==> src/rtl/dmem_arbiter_if.sv <==
// Requester and RAM-side bus of the data-memory arbiter.
// The arbiter takes the slave view; the requesters/RAM side takes the master view.
interface dmem_arbiter_if;
    logic       _iCpuReq;
    logic       _iCpuWrite;
    logic [7:0] _iCpuAddr;
    logic [7:0] _iCpuWData;
    logic       _oCpuGnt;
    logic       _oCpuRValid;
    logic [7:0] _oCpuRData;

    logic       _iDbgReq;
    logic       _iDbgWrite;
    logic [7:0] _iDbgAddr;
    logic [7:0] _iDbgWData;
    logic       _oDbgGnt;
    logic       _oDbgRValid;
    logic [7:0] _oDbgRData;

    logic [7:0] _oMemAddr;
    logic [7:0] _oMemWData;
    logic       _oMemWrite;
    logic [7:0] _iMemRData;

    modport slave (
        input  _iCpuReq, _iCpuWrite, _iCpuAddr, _iCpuWData,
        output _oCpuGnt, _oCpuRValid, _oCpuRData,
        input  _iDbgReq, _iDbgWrite, _iDbgAddr, _iDbgWData,
        output _oDbgGnt, _oDbgRValid, _oDbgRData,
        output _oMemAddr, _oMemWData, _oMemWrite,
        input  _iMemRData
    );

    modport master (
        output _iCpuReq, _iCpuWrite, _iCpuAddr, _iCpuWData,
        input  _oCpuGnt, _oCpuRValid, _oCpuRData,
        output _iDbgReq, _iDbgWrite, _iDbgAddr, _iDbgWData,
        input  _oDbgGnt, _oDbgRValid, _oDbgRData,
        input  _oMemAddr, _oMemWData, _oMemWrite,
        output _iMemRData
    );
endinterface

==> src/rtl/dmem_arbiter.sv <==
// Shares one single-port 8-bit data RAM between the CPU and debug ports.
// Combinational grant, registered RAM lines, fixed 3-cycle read return.
module dmem_arbiter #(
    parameter bit FAIR = 1'b1
) (
    input  logic          _iClk,
    input  logic          _iReset,
    dmem_arbiter_if.slave bus
);
    logic       r_lastDbg;
    logic [1:0] r_vldPipe;
    logic [1:0] r_ownPipe;
    logic [7:0] r_memAddr;
    logic [7:0] r_memWData;
    logic       r_memWrite;
    logic       r_cpuRValid;
    logic       r_dbgRValid;
    logic [7:0] r_cpuRData;
    logic [7:0] r_dbgRData;

    logic       w_cpuGnt;
    logic       w_dbgGnt;
    logic       w_gnt;
    logic       w_write;
    logic [7:0] w_addr;
    logic [7:0] w_wdata;
    logic       w_retCpu;
    logic       w_retDbg;

    // CPU wins a contended cycle unless round-robin says Dbg is due.
    always_comb begin
        w_cpuGnt = _iReset & bus._iCpuReq & (!bus._iDbgReq | !FAIR | r_lastDbg);
        w_dbgGnt = _iReset & bus._iDbgReq & !w_cpuGnt;
        w_gnt    = w_cpuGnt | w_dbgGnt;
        w_write  = w_cpuGnt ? bus._iCpuWrite : bus._iDbgWrite;
        w_addr   = w_cpuGnt ? bus._iCpuAddr  : bus._iDbgAddr;
        w_wdata  = w_cpuGnt ? bus._iCpuWData : bus._iDbgWData;
        w_retCpu = r_vldPipe[1] & !r_ownPipe[1];
        w_retDbg = r_vldPipe[1] &  r_ownPipe[1];
    end

    always_ff @(posedge _iClk or negedge _iReset) begin
        if (!_iReset) begin
            r_lastDbg   <= 1'b1;
            r_vldPipe   <= '0;
            r_ownPipe   <= '0;
            r_memAddr   <= '0;
            r_memWData  <= '0;
            r_memWrite  <= 1'b0;
            r_cpuRValid <= 1'b0;
            r_dbgRValid <= 1'b0;
            r_cpuRData  <= '0;
            r_dbgRData  <= '0;
        end else begin
            if (w_gnt) begin
                r_lastDbg  <= w_dbgGnt;
                r_memAddr  <= w_addr;
                r_memWData <= w_wdata;
            end
            r_memWrite  <= w_gnt & w_write;
            // Stage 1 lines up with the cycle the RAM presents read data.
            r_vldPipe   <= {r_vldPipe[0], w_gnt & !w_write};
            r_ownPipe   <= {r_ownPipe[0], w_dbgGnt};
            r_cpuRValid <= w_retCpu;
            r_dbgRValid <= w_retDbg;
            if (w_retCpu) r_cpuRData <= bus._iMemRData;
            if (w_retDbg) r_dbgRData <= bus._iMemRData;
        end
    end

    assign bus._oCpuGnt    = w_cpuGnt;
    assign bus._oDbgGnt    = w_dbgGnt;
    assign bus._oCpuRValid = r_cpuRValid;
    assign bus._oDbgRValid = r_dbgRValid;
    assign bus._oCpuRData  = r_cpuRData;
    assign bus._oDbgRData  = r_dbgRData;
    assign bus._oMemAddr   = r_memAddr;
    assign bus._oMemWData  = r_memWData;
    assign bus._oMemWrite  = r_memWrite;
endmodule

==> src/flat_wrapper.sv <==
// flat-port wrapper written by rule: the top's interface ports become plain ports
module dmem_arbiter_flat 
#(
    parameter bit FAIR = 1'b1
)
  (_iClk, _iReset, bus__iCpuReq, bus__iCpuWrite, bus__iCpuAddr, bus__iCpuWData, bus__oCpuGnt, bus__oCpuRValid, bus__oCpuRData, bus__iDbgReq, bus__iDbgWrite, bus__iDbgAddr, bus__iDbgWData, bus__oDbgGnt, bus__oDbgRValid, bus__oDbgRData, bus__oMemAddr, bus__oMemWData, bus__oMemWrite, bus__iMemRData);
  dmem_arbiter_if bus_i ();
  input  logic _iClk;
  input  logic _iReset;
  input wire logic [$bits(bus_i._iCpuReq)-1:0] bus__iCpuReq;
  input wire logic [$bits(bus_i._iCpuWrite)-1:0] bus__iCpuWrite;
  input wire logic [$bits(bus_i._iCpuAddr)-1:0] bus__iCpuAddr;
  input wire logic [$bits(bus_i._iCpuWData)-1:0] bus__iCpuWData;
  output wire logic [$bits(bus_i._oCpuGnt)-1:0] bus__oCpuGnt;
  output wire logic [$bits(bus_i._oCpuRValid)-1:0] bus__oCpuRValid;
  output wire logic [$bits(bus_i._oCpuRData)-1:0] bus__oCpuRData;
  input wire logic [$bits(bus_i._iDbgReq)-1:0] bus__iDbgReq;
  input wire logic [$bits(bus_i._iDbgWrite)-1:0] bus__iDbgWrite;
  input wire logic [$bits(bus_i._iDbgAddr)-1:0] bus__iDbgAddr;
  input wire logic [$bits(bus_i._iDbgWData)-1:0] bus__iDbgWData;
  output wire logic [$bits(bus_i._oDbgGnt)-1:0] bus__oDbgGnt;
  output wire logic [$bits(bus_i._oDbgRValid)-1:0] bus__oDbgRValid;
  output wire logic [$bits(bus_i._oDbgRData)-1:0] bus__oDbgRData;
  output wire logic [$bits(bus_i._oMemAddr)-1:0] bus__oMemAddr;
  output wire logic [$bits(bus_i._oMemWData)-1:0] bus__oMemWData;
  output wire logic [$bits(bus_i._oMemWrite)-1:0] bus__oMemWrite;
  input wire logic [$bits(bus_i._iMemRData)-1:0] bus__iMemRData;
  assign bus_i._iCpuReq = bus__iCpuReq;
  assign bus_i._iCpuWrite = bus__iCpuWrite;
  assign bus_i._iCpuAddr = bus__iCpuAddr;
  assign bus_i._iCpuWData = bus__iCpuWData;
  assign bus__oCpuGnt = bus_i._oCpuGnt;
  assign bus__oCpuRValid = bus_i._oCpuRValid;
  assign bus__oCpuRData = bus_i._oCpuRData;
  assign bus_i._iDbgReq = bus__iDbgReq;
  assign bus_i._iDbgWrite = bus__iDbgWrite;
  assign bus_i._iDbgAddr = bus__iDbgAddr;
  assign bus_i._iDbgWData = bus__iDbgWData;
  assign bus__oDbgGnt = bus_i._oDbgGnt;
  assign bus__oDbgRValid = bus_i._oDbgRValid;
  assign bus__oDbgRData = bus_i._oDbgRData;
  assign bus__oMemAddr = bus_i._oMemAddr;
  assign bus__oMemWData = bus_i._oMemWData;
  assign bus__oMemWrite = bus_i._oMemWrite;
  assign bus_i._iMemRData = bus__iMemRData;
  dmem_arbiter #(.FAIR(FAIR)) u_core (._iClk(_iClk), ._iReset(_iReset), .bus(bus_i));
endmodule
==> config.mk <==
export PLATFORM = asap7
export DESIGN_NAME = dmem_arbiter_flat
export DESIGN_NICKNAME = d
export VERILOG_FILES = /design/src/rtl/dmem_arbiter_if.sv /design/src/rtl/dmem_arbiter.sv /design/src/flat_wrapper.sv
export SDC_FILE = /design/constraint.sdc
export NUM_CORES = 1
export LEC_CHECK = 0
export ABC_AREA = 0
export ABC_CLOCK_PERIOD_IN_PS = 370
export BUFFER_PORTS_ARGS = -buffer_cell BUFx2_ASAP7_75t_R
export CORE_ASPECT_RATIO = 1.5
export CORE_MARGIN = 1
export CORE_UTILIZATION = 29
export CORNER = BC
export CTS_CLUSTER_SIZE = 40
export DETAILED_ROUTE_END_ITERATION = 6
export PLACE_DENSITY = 0.52
export SYNTH_ARGS = -nofsm -noshare
export SYNTH_HDL_FRONTEND = slang
export SYNTH_SLANG_ARGS = --single-unit
==> constraint.sdc <==
# times in ps, capacitances in fF
create_clock -name _iClk -period 370 [get_ports _iClk]
set_input_delay 74 -clock _iClk [delete_from_list [all_inputs] [get_ports _iClk]]
set_output_delay 74 -clock _iClk [all_outputs]
set_load 2 [all_outputs]
# Word level (Yosys, flattened, before mapping)
# Index checks and enable logic that the tools add are counted.
# Widths: inputs -> output; s select.
# op_classes
n_mux,3
bitwise,10
n_reduce_logical,4
# ops
cell,n
$mux 8,2
$and 1x1->1,8
$logic_not 1->1,4
$or 1x1->1,2
$mux 1,1
# totals
regBits,40
input_bits,46
out_inout_bits,37
word_cells,27

# Longest topological paths before layout
# Gate-level depths: netlist of run 1.
# logic_depth
ltp_word,7
depth_mapped,5

# Least setup slack after synthesis of run 1
# Ideal clock, no wire load.
# synth_timing
kind,input to output
from,input port _iReset
to,output port bus__oDbgGnt
arrival_ps,132.3
n_path_buf,2
stages,4
required_ps,296.0
path_slack_ps,163.7
path_cell_list,NAND2x1 > OA211x2 > BUFx6f > BUFx12f
# synth_between
elab_chain_cells,4
elab_cells_between_ends,5
cone_classes,bitwise (4); reduce/logical (1)
# synth_rtl
element,line_no,text
"start, declared",flat_wrapper.sv:9,input logic _iReset;
$and 1x1->1 (2 in series),dmem_arbiter.sv:32,w_cpuGnt = _iReset & bus._iCpuReq & (!bus._iDbgReq | !FAIR | r_lastDbg);
$logic_not 1->1,dmem_arbiter.sv:33,w_dbgGnt = _iReset & bus._iDbgReq & !w_cpuGnt;
$and 1x1->1 (*),dmem_arbiter.sv:33,
"end, declared",flat_wrapper.sv:21,output wire logic [$bits(bus_i._oDbgGnt)-1:0] bus__oDbgGnt;
# Every way passes the cells marked *; elsewhere a longest branch is shown, timed or not.

# Worst setup path after layout of run 1
# Ends and elaborated chain as after synthesis.

==> key figures, run 1 <==
Clocking
  • Post-CTS Resized: 0
  • CTS Buf Count: 5
  • Root Driver: BUFx4
  • Post-CTS Hold Fix Bufs: 0
  • Worst-path clk slew: 17 ps
  • Clk sinks: 40
  • CTS tree: built
  • H-tree Lvls: 2
  • CTS max path bufs: 2
  • Clock Latency Late Sink: 41 ps
  • Post-CTS Setup Repair Bufs: 0

Placement
  • Post-DP HPWL: 427 um
  • Port Buf Inserts: 82
  • RePlAce Congestion: 0.532
  • Cell area after placement: 35.4 um^2

Logic synthesis
  • Largest family of logic cells by synthesized area: compound AO/OA/AOI/OAI gates
  • Post-synthesis xor/xnor area fraction: 0%
  • Post-synthesis compound-gate area fraction: 16.9%
  • Post-Syn Instances: 167
  • Netlist cell types: 20
  • Synth Register Bits: 40
  • Adder-Cell Fraction of Synth Area: 0%
  • Sequential share of the synthesized area: 58.5%
  • Avg Inst Size Synth: 0.155 um^2
  • Post-synthesis simple-gate area fraction: 14.6%
  • Synth Warn #: 1
  • Synthesized area: 25.9 um^2

Global route
  • Vias in the first global route: 1851
  • Gr usage total: 5.25%
  • Largest net degree at the start of global routing: 25
  • Global-route wire length before repair: 862 um
  • Congestion Overflow GR: 0

Detailed routing
  • Drt total wl: 551 um
  • DR iter-0 viols: 62
  • Vias after detailed routing: 1924
  • M4 Wirelength: 70 um
  • First-pass iteration count of the detailed router: 4
  • Wl on M2: 189 um
  • WL M3: 260 um
  • DRC: 0
  • Post-DR wirelength/cell: 1.47 um
  • Final ANT Viol Nets: 0
  • Vias/cell: 5.13

STA
  • Final Max Slew Viols: 0
  • TNS Setup: 0 ps
  • Slew of the pin with the lowest slew margin: 89.5 ps
  • Rel. slew slack: 72.0%
  • Fmax: 3600 MHz
  • RSZ-0062 raised after global routing: false
  • Fin crit share: 75.1%
  • Hold Vio Cnt, Final: 0
  • Final setup viols: 0
  • Minimum clock period: 278 ps
  • Final Skew: 2.19 ps

Final layout
  • Final net count: 336
  • Share of cells above drive strength 1: 38.8%
  • Post-route design area: 36.2 um^2
  • Finished Core Util: 41.6%
  • Ant. Diodes: 0
  • Most common cell after layout, fill and taps aside: BUFx2
  • FILL cells: 472
  • Area Growth Syn to Fin: 39.6%
  • Most frequent cells in the layout: BUFx2 (84), INVx1 (41), DFFASRHQNx1 (40), TIEHIx1 (40)

Power
  • Sw frac: 31.2%
  • Clock power frac: 24.7%
  • Leakage: 14.5 nW
  • Net Sw Power: 129 uW
  • VDD IR max: 2.78 mV
  • Comb pwr share: 31.8%
  • Power Density: 11500 nW/um^2
  • Power Internal: 285 uW
  • Sequential share of power: 43.5%

Worst setup path
  • R2r startpoint: u_core.r_ownPipe[1]
  • CP top delay family: compound AO/OA/AOI/OAI gates
  • Critical path depth: 3
  • Slowest stage delay, CP: 60 ps
  • RR Endpoint: u_core.bus._oDbgRData[1]
  • Worst EP arrival: 204 ps
  • CP endpoint kind: output pin
  • Buf+Inv Stages, Crit Path: 2
  • CP required: 296 ps
  • CP dominant cell by count: BUFx2
  • Worst-path cell with the longest stage delay: OA211x2
  • Cell Chain, Critical Path: BUFx2 -> OA211x2 -> BUFx2
  • R2R cell count: 3
  • R2R setup slack: 216 ps
  • CP Max Fanout: 23
  • CP Launch Point: _iReset
  • Worst Path Class, Setup: in2out
  • Worst Setup EP: bus__oDbgGnt
  • Critical Path Start Type: input pin

Floorplanning
  • Die Area: 132 um^2
  • Chip Height: 13.6 um
  • Core area: 87.0 um^2
  • Die width: 9.72 um
  • Row count: 42
  • Starting Density: 29.8%
  • Ports: 83

Hold path
  • Worst Hold Class: reg2reg
  • Hold path start: u_core.r_ownPipe[0]

Run status
  • Outcome: complete, no violations

Job
  • Max Cap Violations: 0
==> cell families (layout without fill, tap and decap cells) <==
group / count (synthesis) / after routing
simple gates: 41 / 41
compound gates: 38 / 38
other cells: 1 / 40
buf+inv: 47 / 132
flops: 40 / 40
==> final cells by class <==
cell class / instances / area [um^2] / share of cell area, %
clock buffer: 8 / 0.831 / 2.30
inverter: 41 / 1.79 / 4.95
multi-input combinational: 79 / 8.15 / 22.5
sequential: 40 / 15.2 / 41.9
tap: 84 / 2.45 / 6.77
tie: 40 / 1.75 / 4.83
timing repair buffer: 83 / 6.07 / 16.8
==> flip-flops by register name, summed over array words and instances (netlist names) <==
register / flops
u_core.bus._oCpuRData: 8
u_core.bus._oDbgRData: 8
u_core.bus._oMemAddr: 8
u_core.bus._oMemWData: 8
u_core.r_ownPipe: 2
u_core.r_vldPipe: 2
u_core.bus._oCpuRValid: 1
u_core.bus._oDbgRValid: 1
u_core.bus._oMemWrite: 1
u_core.r_lastDbg: 1
==> cell usage after synthesis <==
library cell	instances	share of area [%]
TIEHIx1	1	0.17
DFFASRHQNx1	40	58
NAND2x1	3	1.0
NOR3x1	1	0.62
AND2x4	1	0.56
AO221x1	16	9.0
AND3x1	10	3.4
BUFx4f	1	0.45
NOR2x1	8	2.7
OA21x2	2	0.79
AO21x1	17	5.7
INVx1	41	6.9
BUFx6f	1	0.56
AOI21x1	1	0.45
OA211x2	1	0.45
BUFx12f	1	1.0
NOR2x2	1	0.56
OAI21x1	1	0.45
BUFx3	3	1.0
AND2x2	17	5.7
==> stage by stage <==
stage | hold WS (ps) | setup WS (ps) | total power, mW | std cells
3_5_place_dp | 31.1 | 92.0 | 0.317 | 367
4_1_cts | 29.5 | 91.2 | 0.420 | 375
6_report | 29.4 | 92.0 | 0.415 | 375
2_1_floorplan | 30.8 | 164 | 0.267 | 206
5_1_grt | 30.3 | 84.8 | 0.432 | 375
3_3_place_gp | 31.0 | 91.5 | 0.317 | 367
==> metal layers <==
metal,vias up,global-route usage (%),share of wire (%)
M1,740,-,-
M2,1012,9.24,34
M3,135,10.5,47
M4,37,3.66,13
M5,0,2.44,5.4
M6,0,0,0
M7,-,0,0
==> power groups by stage <==
| stage | clock (mW) | sequential [mW] | combinational [mW] |
|---|---|---|---|
| 2_1_floorplan | 0 | 0.182 | 0.0853 |
| 3_3_place_gp | 0 | 0.184 | 0.133 |
| 3_5_place_dp | 0 | 0.184 | 0.133 |
| 4_1_cts | 0.106 | 0.181 | 0.134 |
| 5_1_grt | 0.110 | 0.182 | 0.139 |
| 6_report | 0.102 | 0.180 | 0.132 |
==> worst reg2reg max path: cells and delay by family (launching register included) <==
kind	cells	stage delay, ps
AOI/OAI and AO/OA	1	14
DFF	1	70
and+or+nand+nor	2	58
==> worst min-delay path by stage <==
| stage | to | slack [ps] | depth (start not counted) |
|---|---|---|---|
| detailed placement | u_core.r_ownPipe[1] | 31 | 1 |
| floorplan | u_core.r_ownPipe[1] | 31 | 1 |
| global placement | u_core.r_vldPipe[1] | 31 | 1 |
| CTS | u_core.r_ownPipe[1] | 30 | 1 |
| finish | u_core.r_ownPipe[1] | 29 | 1 |
| global route | u_core.r_ownPipe[1] | 30 | 1 |
Note: power is estimated with default switching activity, not from simulation.
==> run 2: changes to the inputs <==
ABC_CLOCK_PERIOD_IN_PS = 291   (was 370)
clock period = 291 ps   (was 370 ps; I/O delays follow)
==> key figures, run 2 (same netlist as run 1, synthesis figures left out) <==
Run status
  • Outcome: complete, no violations

Global route
  • Largest net degree at the start of global routing: 30
  • Gr usage total: 5.38%
  • Congestion Overflow GR: 0
  • Global-route wire length before repair: 892 um
  • Vias in the first global route: 1938

Clocking
  • Clock Latency Late Sink: 41 ps
  • CTS tree: built
  • Post-CTS Hold Fix Bufs: 0
  • Post-CTS Setup Repair Bufs: 0
  • Clk sinks: 40
  • CTS max path bufs: 2
  • CTS Buf Count: 5
  • H-tree Lvls: 2
  • Root Driver: BUFx4
  • Post-CTS Resized: 0
  • Worst-path clk slew: 17 ps

STA
  • Slew of the pin with the lowest slew margin: 84.9 ps
  • RSZ-0062 raised after global routing: false
  • Final Max Slew Viols: 0
  • Minimum clock period: 238 ps
  • Fin crit share: 81.8%
  • Rel. slew slack: 73.5%
  • TNS Setup: 0 ps
  • Final setup viols: 0
  • Hold Vio Cnt, Final: 0
  • Fmax: 4200 MHz
  • Final Skew: 2.23 ps

Worst setup path
  • R2r startpoint: u_core.r_ownPipe[1]
  • Worst Path Class, Setup: in2out
  • CP Max Fanout: 18
  • Worst EP arrival: 180 ps
  • Critical Path Start Type: input pin
  • RR Endpoint: u_core.bus._oDbgRData[0]
  • R2R cell count: 3
  • CP required: 233 ps
  • R2R setup slack: 136 ps
  • CP endpoint kind: output pin

Final layout
  • FILL cells: 475
  • Share of cells above drive strength 1: 38.8%
  • Area Growth Syn to Fin: 39.8%
  • Multi-input gate area: 8.15 um^2
  • Most common cell after layout, fill and taps aside: BUFx2
  • Ant. Diodes: 0
  • Post-route design area: 36.3 um^2
  • Seq. cell area: 15.2 um^2
  • Most frequent cells in the layout: BUFx2 (83), INVx1 (41), DFFASRHQNx1 (40), TIEHIx1 (40)
  • Final net count: 336

Detailed routing
  • Post-DR wirelength/cell: 1.50 um
  • First-pass iteration count of the detailed router: 4
  • DR iter-0 viols: 62
  • Vias after detailed routing: 1872
  • Drt total wl: 561 um
  • Vias/cell: 4.99
  • M4 Wirelength: 66 um
  • WL M3: 270 um
  • Final ANT Viol Nets: 0
  • DRC: 0
  • Wl on M2: 190 um

Job
  • Max Cap Violations: 0

Floorplanning
  • Die width: 9.72 um
  • Chip Height: 13.6 um
  • Core area: 87.0 um^2
  • Die Area: 132 um^2
  • Starting Density: 29.8%
  • Row count: 42
  • Ports: 83

Power
  • VDD IR max: 3.36 mV
  • Leakage: 14.6 nW
  • Power Density: 14700 nW/um^2

Hold path
  • Worst Hold Class: in2async

Placement
  • RePlAce Congestion: 0.529
  • Post-DP HPWL: 448 um
  • Cell area after placement: 35.4 um^2
  • Port Buf Inserts: 82
-- run 2: cell count changes in the layout (fill, tap and decap cells not counted), sizes merged --
cell	delta
INV	+1
BUF	-1
-- run 2: area by class of cell --
type                    count  share of cell area [%]
clock buffers               7                    2.25
clock inverters             1                   0.201
inverters                  41                    4.95
multi-input cells          79                    22.5
flip-flops and latches     40                    41.8
well taps                  84                    6.76
tie cells                  40                    4.83
repair buffers             83                    16.7
-- run 2: critical path, stage by stage --
cell,delay (ps)
BUFx2,29
NAND2x1,21
OA211x2,41
BUFx2,23
-- run 2: worst max path at each step --
stage	from	end	slack, ps	cells after the start
after CTS	_iReset	bus__oDbgGnt	54	4
after global routing	_iReset	bus__oDbgGnt	45	4
after detailed placement	_iReset	u_core.bus._oMemAddr[6]	41	5
final	_iReset	bus__oDbgGnt	53	4
after global placement	_iReset	u_core.bus._oMemAddr[5]	43	5
after floorplan	_iReset	bus__oDbgGnt	116	4
-- run 2: routing by layer --
metal	vias to the layer above	global-route usage, %	part of all wire [%]
M5	0	2.44	6.1
M2	960	9.33	34
M7	-	0	0
M3	136	11.2	48
M4	36	3.41	12
M1	740	-	-
M6	0	0	0
-- run 2: stage by stage --
stage / total power, mW / util, % / hold slack, ps / cells / worst slack [ps]
2_1_floorplan: 0.340 / - / 30.8 / 206 / 116
3_3_place_gp: 0.404 / 40.7 / 31.0 / 367 / 43.5
3_5_place_dp: 0.404 / 40.7 / 31.1 / 367 / 41.5
4_1_cts: 0.540 / 41.7 / 21.5 / 375 / 53.8
5_1_grt: 0.555 / 41.7 / 20.0 / 375 / 45.1
6_report: 0.534 / 41.7 / 21.0 / 375 / 53.1
-- run 2: where the power goes --
| part | internal, mW | total (mW) | switching [mW] |
|---|---|---|---|
| sequential | 0.212 | 0.230 | 0.0177 |
| clock | 0.0705 | 0.137 | 0.0666 |
| combinational | 0.0852 | 0.168 | 0.0825 |
==> run 3: changes to the inputs <==
ABC_AREA = 1   (was 0)
ABC_CLOCK_PERIOD_IN_PS = 250   (was 291)
PLACE_DENSITY = 0.5   (was 0.52)
clock period = 250 ps   (was 291 ps; I/O delays follow)
==> key figures, run 3 <==
Run status
  • Outcome: complete, no violations

Clocking
  • H-tree Lvls: 2
  • Post-CTS Setup Repair Bufs: 0
  • Root Driver: BUFx4
  • CTS Buf Count: 5
  • Clock Latency Late Sink: 42 ps
  • Worst-path clk slew: 17 ps
  • CTS tree: built
  • Post-CTS Resized: 0
  • Clk sinks: 40
  • Post-CTS Hold Fix Bufs: 0
  • CTS max path bufs: 2

Worst setup path
  • CP Max Fanout: 4
  • Worst Path Class, Setup: reg2out
  • Worst EP arrival: 161 ps
  • Cell Chain, Critical Path: NAND2x1 -> NAND2x2 -> AND2x2 -> BUFx2
  • Critical Path Start Type: flip-flop
  • CP endpoint kind: output pin
  • Slowest stage delay, CP: 49 ps
  • CP required: 200 ps
  • Worst-path cell with the longest stage delay: DFFASRHQNx1

STA
  • Slew of the pin with the lowest slew margin: 108 ps
  • RSZ-0062 raised after global routing: false
  • Final Skew: 2.13 ps
  • TNS Setup: 0 ps
  • Rel. slew slack: 66.1%
  • Hold Vio Cnt, Final: 0
  • Final setup viols: 0
  • Minimum clock period: 211 ps
  • Fin crit share: 84.4%
  • Fmax: 4740 MHz
  • Final Max Slew Viols: 0

Logic synthesis
  • Sequential share of the synthesized area: 41.8%
  • Count leader, synth: INVx1
  • Synth Register Bits: 40
  • Avg Inst Size Synth: 0.143 um^2
  • Netlist cell types: 20
  • Top FF cell, synth: DFFASRHQNx1
  • Synthesized area: 36.3 um^2
  • Ranking of synthesized cells by area: DFFASRHQNx1 (42%), NAND3x1 (7.9%), INVx1 (7.8%)
  • Post-synth top area share: 41.8%
  • Post-Syn Instances: 254
  • Synth Warn #: 1
  • Most frequent cells after synthesis: INVx1 (65), DFFASRHQNx1 (40), NOR2x1 (25)
  • Synth async-reset ratio: 100%
  • Cell taking the most area after synthesis: DFFASRHQNx1

Detailed routing
  • Post-DR wirelength/cell: 1.38 um
  • First-pass iteration count of the detailed router: 2
  • M4 Wirelength: 72 um
  • Vias/cell: 4.57
  • Drt total wl: 656 um
  • Final ANT Viol Nets: 0
  • Vias after detailed routing: 2174
  • DRC: 0
  • WL M3: 309 um
  • DR iter-0 viols: 37
  • Wl on M2: 245 um

Floorplanning
  • Row count: 50
  • Chip Height: 15.7 um
  • Die Area: 175 um^2
  • Die width: 11.1 um
  • Ports: 83
  • Core area: 122 um^2
  • Starting Density: 29.7%

Job
  • Max Cap Violations: 0

Global route
  • Gr usage total: 4.94%
  • Congestion Overflow GR: 0
  • Largest net degree at the start of global routing: 32
  • Global-route wire length before repair: 1.10 mm
  • Vias in the first global route: 2322

Hold path
  • Worst Hold Class: in2async

Placement
  • RePlAce Congestion: 0.488
  • Port Buf Inserts: 82
  • Post-DP HPWL: 531 um

Final layout
  • Finished Core Util: 37.5%
  • Area Growth Syn to Fin: 26.6%
  • FILL cells: 667
  • Most common cell after layout, fill and taps aside: BUFx2
  • Ant. Diodes: 0
  • Share of cells above drive strength 1: 35.6%
  • Most frequent cells in the layout: BUFx2 (84), INVx1 (65), DFFASRHQNx1 (40), TIEHIx1 (40), NOR2x1 (25)
  • Final net count: 421

Power
  • VDD IR max: 3.21 mV
  • Power Density: 14900 nW/um^2
  • Leakage: 21.2 nW
[run 3: changes by cell type after synthesis, sizes merged]
cell and delta:
AND2 -14, AND3 -10, AO221 -16, AOI21 +1, BUF +4, INV +33
NAND2 +33, NAND3 +18, NOR2 +25, NOR3 +15, OA21 -1, OA211 -1
[run 3: final cells by class]
type	count	area, um^2	area share, %
tie cells	40	1.75	3.81
multi-input cells	129	15.4	33.6
flip-flops and latches	40	15.2	33.0
inverters	74	3.57	7.77
clock buffers	8	0.831	1.81
repair buffers	85	6.30	13.7
well taps	100	2.92	6.34
[run 3: worst max-delay path: cells and delay by family, from the launching register on]
family | cells | cell delay [ps]
simple gates | 3 | 54
buf+inv | 1 | 15
flops | 1 | 49
[run 3: layer usage]
metal	part of all wire (%)	GRT usage, %	vias to the layer above
M1	-	-	933
M2	37	9.57	1101
M3	47	9.90	108
M4	11	2.99	32
M5	4.4	1.74	0
M6	0	0	0
M7	0	0	-
[run 3: kinds of logic (layout without fill, tap and decap cells)]
family	Yosys count	after routing	synth area share (%)
other	1	40	0.120
AOI/OAI and AO/OA	21	21	5.34
DFF	40	40	41.8
buffers and inverters	84	167	15.6
and+or+nand+nor	108	108	37.2
[run 3: where the power goes]
group / internal, mW / leakage [nW] / total, mW / switching, mW
clock: 0.0760 / 0.620 / 0.151 / 0.0749
sequential: 0.248 / 4.55 / 0.271 / 0.0229
combinational: 0.114 / 16.0 / 0.265 / 0.150
total: 0.438 / 21.2 / 0.686 / 0.248
[run 3: stage by stage]
step,hold WS [ps],power (mW),std cells,instance area (um^2),setup slack (ps)
after floorplan,24.2,0.475,293,38.0,78.4
after global placement,31.1,0.543,468,45.1,43.0
after detailed placement,31.2,0.544,468,45.1,39.7
after CTS,11.0,0.697,476,46.0,37.3
after global routing,10.4,0.716,476,46.0,31.9
final,12.2,0.686,476,46.0,39.0
[run 3: final timing paths]
kind | start | end | slack (ps) | depth (start not counted)
min in group _iClk | bus__iMemRData[7] | u_core.bus._oDbgRData[7] | 21 | 2
max in group asynchronous | _iReset | u_core.bus._oCpuRData[1] | 177 | 2
setup reg to reg | u_core.r_lastDbg | u_core.bus._oMemAddr[6] | 79 | 5
hold reg to reg | u_core.r_vldPipe[0] | u_core.r_vldPipe[1] | 30 | 1
setup / recovery | u_core.r_lastDbg | bus__oDbgGnt | 39 | 4
hold / removal | _iReset | u_core.bus._oMemAddr[0] | 12 | 1
